==> src/rtl/conv_pkg.sv <==
// Shared types and default layer constants for the convolution output-address controller.
// Optional lookahead output is enabled by defining CONV_ADDR_AHEAD_EN.
package conv_pkg;

    typedef enum logic [1:0] {
        ST_IDLE  = 2'd0,
        ST_RUN   = 2'd1,
        ST_DRAIN = 2'd2,
        ST_DONE  = 2'd3
    } conv_state_t;

    localparam int DEF_IN_CH    = 4;
    localparam int DEF_OUT_CH   = 8;
    localparam int DEF_LANES    = 4;
    localparam int DEF_KSIZE    = 5;
    localparam int DEF_OUT_R    = 28;
    localparam int DEF_OUT_C    = 28;
    localparam int DEF_ADDR_W   = 16;
    localparam int DEF_PIPE_DLY = 2;

    // Width of a counter holding 0..n-1, never narrower than one bit.
    function automatic int cnt_w(input int n);
        return (n <= 2) ? 1 : $clog2(n);
    endfunction

endpackage

==> src/rtl/conv_addr_delay.sv <==
// Fixed-latency valid+address shift register; the whole line freezes while hold is high.
module conv_addr_delay
    import conv_pkg::*;
#(
    parameter int DLY    = DEF_PIPE_DLY,
    parameter int ADDR_W = DEF_ADDR_W
) (
    input  logic              clk,
    input  logic              rst,
    input  logic              hold,
    input  logic              in_valid,
    input  logic [ADDR_W-1:0] in_addr,
    output logic              out_valid,
    output logic [ADDR_W-1:0] out_addr,
    output logic              any_valid
);

    logic [DLY-1:0]    vld_q;
    logic [ADDR_W-1:0] addr_q [DLY];

    always_ff @(posedge clk or posedge rst) begin
        if (rst) begin
            vld_q <= '0;
            for (int i = 0; i < DLY; i++) begin
                addr_q[i] <= '0;
            end
        end else if (!hold) begin
            vld_q[0]  <= in_valid;
            addr_q[0] <= in_addr;
            for (int i = 1; i < DLY; i++) begin
                vld_q[i]  <= vld_q[i-1];
                addr_q[i] <= addr_q[i-1];
            end
        end
    end

    assign out_valid = vld_q[DLY-1];
    assign out_addr  = addr_q[DLY-1];
    assign any_valid = |vld_q;

endmodule

==> src/rtl/conv_out_addr_gen.sv <==
// Output-address controller: counts MAC beats per neuron and emits one buffer write per neuron.
// Define CONV_ADDR_AHEAD_EN to add the neuron_rdy_ahead lookahead pulse.
module conv_out_addr_gen
    import conv_pkg::*;
#(
    parameter int IN_CH    = DEF_IN_CH,
    parameter int OUT_CH   = DEF_OUT_CH,
    parameter int LANES    = DEF_LANES,
    parameter int KSIZE    = DEF_KSIZE,
    parameter int OUT_R    = DEF_OUT_R,
    parameter int OUT_C    = DEF_OUT_C,
    parameter int ADDR_W   = DEF_ADDR_W,
    parameter int PIPE_DLY = DEF_PIPE_DLY
) (
    input  logic              clk,
    input  logic              rst,
    input  logic              start,
    input  logic              mac_valid,
    output logic              mac_ready,
    output logic              neuron_rdy,
    output logic              plane_rdy,
    output logic              wr_valid,
    input  logic              wr_ready,
    output logic [ADDR_W-1:0] wr_addr,
    output logic              busy,
    output logic              done,
`ifdef CONV_ADDR_AHEAD_EN
    output logic              neuron_rdy_ahead,
`endif
    output logic [1:0]        state_dbg
);

    localparam int BEATS  = ((IN_CH + LANES - 1) / LANES) * KSIZE * KSIZE;
    localparam int PLANE  = OUT_R * OUT_C;
    localparam int GROUPS = (OUT_CH + LANES - 1) / LANES;
    localparam int BEAT_W = cnt_w(BEATS);
    localparam int PIX_W  = cnt_w(PLANE);
    localparam int GRP_W  = cnt_w(GROUPS);

    if (64'(GROUPS) * 64'(PLANE) > (64'd1 << ADDR_W)) begin : g_chk_addr_w
        $error("conv_out_addr_gen: GROUPS*PLANE does not fit in ADDR_W");
    end
    if (PIPE_DLY < 1) begin : g_chk_pipe
        $error("conv_out_addr_gen: PIPE_DLY must be at least 1");
    end
`ifdef CONV_ADDR_AHEAD_EN
    if (BEATS < 2) begin : g_chk_ahead
        $error("conv_out_addr_gen: lookahead needs at least two beats per neuron");
    end
`endif

    conv_state_t       state;
    logic [BEAT_W-1:0] beat_cnt;
    logic [PIX_W-1:0]  pix_cnt;
    logic [GRP_W-1:0]  grp_cnt;

    logic              blocked;
    logic              accept;
    logic              beat_term;
    logic              pix_term;
    logic              grp_term;
    logic              last_beat;
    logic              pipe_any;
    logic [ADDR_W-1:0] cur_addr;

    // Handshakes: a beat transfers when mac_valid && mac_ready, a write when
    // wr_valid && wr_ready; an offered write keeps wr_addr stable until taken.
    assign blocked   = wr_valid && !wr_ready;
    assign mac_ready = (state == ST_RUN) && !blocked;
    assign accept    = mac_valid && mac_ready;

    assign beat_term = (beat_cnt == BEAT_W'(BEATS - 1));
    assign pix_term  = (pix_cnt == PIX_W'(PLANE - 1));
    assign grp_term  = (grp_cnt == GRP_W'(GROUPS - 1));

    always_comb begin
        neuron_rdy = 1'b0;
        plane_rdy  = 1'b0;
        last_beat  = 1'b0;
        neuron_rdy = accept && beat_term;
        plane_rdy  = neuron_rdy && pix_term;
        last_beat  = plane_rdy && grp_term;
    end

`ifdef CONV_ADDR_AHEAD_EN
    assign neuron_rdy_ahead = accept && (beat_cnt == BEAT_W'(BEATS - 2));
`endif

    // Word address = group * PLANE + pixel within the plane.
    assign cur_addr = ADDR_W'(grp_cnt) * ADDR_W'(PLANE) + ADDR_W'(pix_cnt);

    always_ff @(posedge clk or posedge rst) begin
        if (rst) begin
            state    <= ST_IDLE;
            beat_cnt <= '0;
            pix_cnt  <= '0;
            grp_cnt  <= '0;
            busy     <= 1'b0;
            done     <= 1'b0;
        end else begin
            case (state)
                ST_IDLE: begin
                    done <= 1'b0;
                    if (start) begin
                        state    <= ST_RUN;
                        busy     <= 1'b1;
                        beat_cnt <= '0;
                        pix_cnt  <= '0;
                        grp_cnt  <= '0;
                    end
                end
                ST_RUN: begin
                    if (accept) begin
                        beat_cnt <= beat_term ? '0 : beat_cnt + 1'b1;
                        if (neuron_rdy) begin
                            pix_cnt <= pix_term ? '0 : pix_cnt + 1'b1;
                        end
                        if (plane_rdy) begin
                            grp_cnt <= grp_term ? '0 : grp_cnt + 1'b1;
                        end
                        if (last_beat) begin
                            state <= ST_DRAIN;
                        end
                    end
                end
                ST_DRAIN: begin
                    // The last address is still travelling; wait until it has been written.
                    if (!pipe_any) begin
                        state <= ST_DONE;
                        busy  <= 1'b0;
                        done  <= 1'b1;
                    end
                end
                ST_DONE: begin
                    state <= ST_IDLE;
                    done  <= 1'b0;
                end
                default: begin
                    state <= ST_IDLE;
                    busy  <= 1'b0;
                    done  <= 1'b0;
                end
            endcase
        end
    end

    assign state_dbg = state;

    conv_addr_delay #(
        .DLY    (PIPE_DLY),
        .ADDR_W (ADDR_W)
    ) u_delay (
        .clk       (clk),
        .rst       (rst),
        .hold      (blocked),
        .in_valid  (neuron_rdy),
        .in_addr   (cur_addr),
        .out_valid (wr_valid),
        .out_addr  (wr_addr),
        .any_valid (pipe_any)
    );

endmodule

==> config.mk <==
export PLATFORM = ihp-sg13g2
export DESIGN_NAME = conv_out_addr_gen
export DESIGN_NICKNAME = d
export VERILOG_FILES = /design/src/rtl/conv_pkg.sv /design/src/rtl/conv_addr_delay.sv /design/src/rtl/conv_out_addr_gen.sv
export SDC_FILE = /design/constraint.sdc
export NUM_CORES = 1
export LEC_CHECK = 0
export BUFFER_PORTS_ARGS = -buffer_cell sg13g2_buf_2
export CAP_MARGIN = 40
export CELL_PAD_IN_SITES_DETAIL_PLACEMENT = 0
export CELL_PAD_IN_SITES_GLOBAL_PLACEMENT = 2
export CORE_MARGIN = 22
export CORE_UTILIZATION = 36
export CTS_BUF_LIST = sg13g2_buf_4
export DETAILED_ROUTE_END_ITERATION = 16
export PLACE_DENSITY = 0.79
export SLEW_MARGIN = 5
export SYNTH_ARGS = -nofsm -noshare
export SYNTH_HDL_FRONTEND = slang
export SYNTH_SLANG_ARGS = --single-unit
export TNS_END_PERCENT = 50
==> constraint.sdc <==
create_clock -name clk -period 2.4 [get_ports clk]
set_clock_uncertainty 0.15 [all_clocks]
set_input_delay 0.24 -clock clk [delete_from_list [all_inputs] [get_ports clk]]
set_output_delay 0.24 -clock clk [all_outputs]
set_load 0.01 [all_outputs]
==> metrics.md <==
| Metric | Value |
|---|---|
| Non-Filler Instances | `268` |
| Pint | `1.33 mW` |
| Fill cell count | `707` |
| CP arrival | `1270 ps` |
| Vias in the first global route | `1,815` |
| Post-CTS Setup Repair Bufs | `0` |
| Fin crit period | `1660 ps` |
| Initial antenna violation count | `0` |
| CP startpoint | `pix_cnt[0]` |
| Drt first pass iters | `4` |
| Vias per inst | `6.13` |
| Pre-CTS WS | `854 ps` |
| Ant diodes | `0` |
| All-Layer GR Usage | `0.0426` |
| Tap cells | `0` |
| Dominant cells by area after synthesis | `dfrbpq_1 53%, mux2_1 8.0%, a21oi_1 4.0%, o21ai_1 4.0%, buf_1 3.5%` |
| Routed Antenna Nets | `0` |
| Remaining Overflow, GRT | `0` |
| Final hold vios | `0` |
| Hold Buf Count CTS | `0` |
| Wire length per cell | `24.7 um` |
| Final net count | `271` |
| Seq pwr share | `0.705` |
| Placed insts | `255` |
| Setup TNS after final layout | `0 ps` |
| Switching share of power | `0.183` |
| RSZ-0062 raised after global routing | `no` |
| Initial DRC Count | `51` |
| Die footprint | `0.0227 mm2` |
| Slew Limit Fails | `0` |
| R2R Setup Slk | `890 ps` |
| Pin count of the biggest net entering global routing | `9` |
| Setup ws final | `738 ps` |
| Synth Register Bits | `44` |
| Synth cell types | `33` |
| Initial core utilization | `0.364` |
| Max-fanout violation count | `0` |
| Rows | `28` |
| CTS Buf Count | `9` |
| Relative slew slack | `0.867` |
| Final setup violation count | `0` |
| Syn Inst Count | `234` |
| Clock Path Buffers | `2` |
| Die span in y | `151 um` |
| Worst-skew pair later-pin latency | `230 ps` |
| Die X-Extent | `151 um` |
| Worst EP required | `2010 ps` |
| Synth top area share | `0.527` |
| Ports | `29` |
| Fin area | `0.00440 mm2` |
| Synth area leader | `dfrbpq_1` |
| Combinational power share | `0.108` |
| Switching pwr | `0.299 mW` |
| RR Startpoint | `beat_cnt[0]` |
| Post-Syn Area | `0.00409 mm2` |
| Routed vias | `1,642` |
| Core Area | `0.0112 mm2` |
| Max Cap Viol | `0` |
| # resized after CTS | `0` |
| Layout area overhead | `7.58%` |
| VDD IR max | `0.00194 V` |
| R2R depth | `6` |
| Avg Cell Area, Syn | `17.5 um2` |
| Metal2 WL | `3320 um` |
| Most frequent cells in the layout | `44 x dfrbpq_1, 24 x buf_2, 20 x buf_1` |
| Clock share of power | `0.187` |
| Max Freq | `0.602 GHz` |
| Reg-to-reg endpoint | `pix_cnt[9]` |
| H-tree Lvls | `3` |
| Fin crit share | `0.693` |
| Least-Margin Pin Slew | `335 ps` |
| Hold crit path type | `in -> async` |
| Clk pin slew, worst setup/hold paths | `50 ps` |
| Worst setup SP type | `flop` |
| Ys Warns | `1` |
| WS Path Type | `reg -> out` |
| CTS tree | `built` |
| Power Density | `371 mW/mm2` |
| Leak pwr | `444 nW` |
| Clk root buf | `buf_4` |
| Run status | `complete, no violations` |
| Area post-placement | `0.00425 mm2` |
| Max FO, Critical Path | `8` |
| Clk sinks | `44` |
| WL Metal4 | `95 um` |
| Buffers on Ports | `23` |
| HPWL Detailed | `5170 um` |
| Crit path capture type | `output pin` |
| Sequential fraction of the synthesis area | `0.527` |
| Share of cells above drive strength 1 | `0.138` |
| First-pass GRT wire length | `10,500 um` |
| Drt total wl | `6610 um` |
| Final hold slack | `84.2 ps` |
| Routability cong. | `0.500` |
| Most common cell after layout, fill and taps aside | `dfrbpq_1` |
| Routed Metal3 length | `3190 um` |
| DRC violations left | `0` |
-- logic make-up (layout without fill, tap and decap cells) --
group	Yosys count	count (layout)	synth area share
and+or+nand+nor	82	82	0.186
DFF	44	44	0.527
AOI/OAI and AO/OA	43	43	0.102
buffers and inverters	37	67	0.0705
muxes	19	19	0.0847
xor gates and xnor gates	8	8	0.0284
other	1	5	0.00177
-- Yosys cell counts --
cell type  instances
nor2b_2            1
buf_2              4
nand3_1            7
and3_1             5
mux2_1            18
nand2b_1           6
a21oi_1           18
nor2_2             1
dfrbpq_1          44
nor4_1             4
nor3_1             7
buf_4              2
xnor2_1            4
mux2_2             1
o21ai_1           18
a21o_1             4
a221oi_1           2
nor2_1             9
tielo              1
or2_1              2
and4_1             2
nand4_1            4
buf_1             20
xor2_1             4
buf_8              1
nand3b_1           2
nand2_1           19
or3_1              1
a22oi_1            1
inv_1             10
nor2b_1            4
and2_1             7
nor3_2             1
-- critical path, stage by stage (launching register included) --
cell and delay (ps):
dfrbpq_1 250, nand4_1 330, nor3_1 150, and4_1 210, buf_2 100
-- metrics by stage --
step | total power [mW] | utilization
2_1_floorplan | 1.29 | -
3_3_place_gp | 1.34 | 0.377
3_5_place_dp | 1.34 | 0.378
4_1_cts | 1.65 | 0.392
5_1_grt | 1.70 | 0.392
6_report | 1.63 | 0.392
-- power groups by stage --
stage                     logic [mW]  registers [mW]  clock network [mW]
after global placement         0.179            1.16                   0
after floorplan                0.142            1.15                   0
after CTS                      0.179            1.15               0.318
after global routing           0.199            1.16               0.340
final                          0.177            1.15               0.305
after detailed placement       0.179            1.17                   0
-- cell type report --
class | instances | area (um2) | share of cell area
clock buffer | 9 | 131 | 0.0297
clock inverter | 4 | 21.8 | 0.00495
inverter | 10 | 54.4 | 0.0124
multi-input combinational | 152 | 1640 | 0.373
sequential | 44 | 2160 | 0.490
tie | 5 | 36.3 | 0.00824
timing repair buffer | 44 | 363 | 0.0824
-- registers in the layout, summed over array words and instances (netlist names) --
signal / flops
beat_cnt: 5
busy: 1
done: 1
grp_cnt: 1
pix_cnt: 10
state_dbg: 2
u_delay.addr_q: 11
u_delay.out_addr: 11
u_delay.vld_q: 2
-- layer usage --
metal | GRT usage | share of wire
Metal3 | 0.0741 | 0.48
Metal2 | 0.0991 | 0.50
Metal5 | 0 | 0
Metal4 | 0 | 0.014
-- how the worst max path moves through the flow --
stage / endpoint / cells after the start / slack [ps]
5_1_grt: plane_rdy / 4 / 620
4_1_cts: plane_rdy / 4 / 700
3_3_place_gp: pix_cnt[9] / 6 / 910
6_report: plane_rdy / 4 / 740
2_1_floorplan: beat_cnt[0] / 1 / 1030
3_5_place_dp: u_delay.addr_q[18] / 6 / 850
No activity file was read; power rests on OpenSTA's default activity.
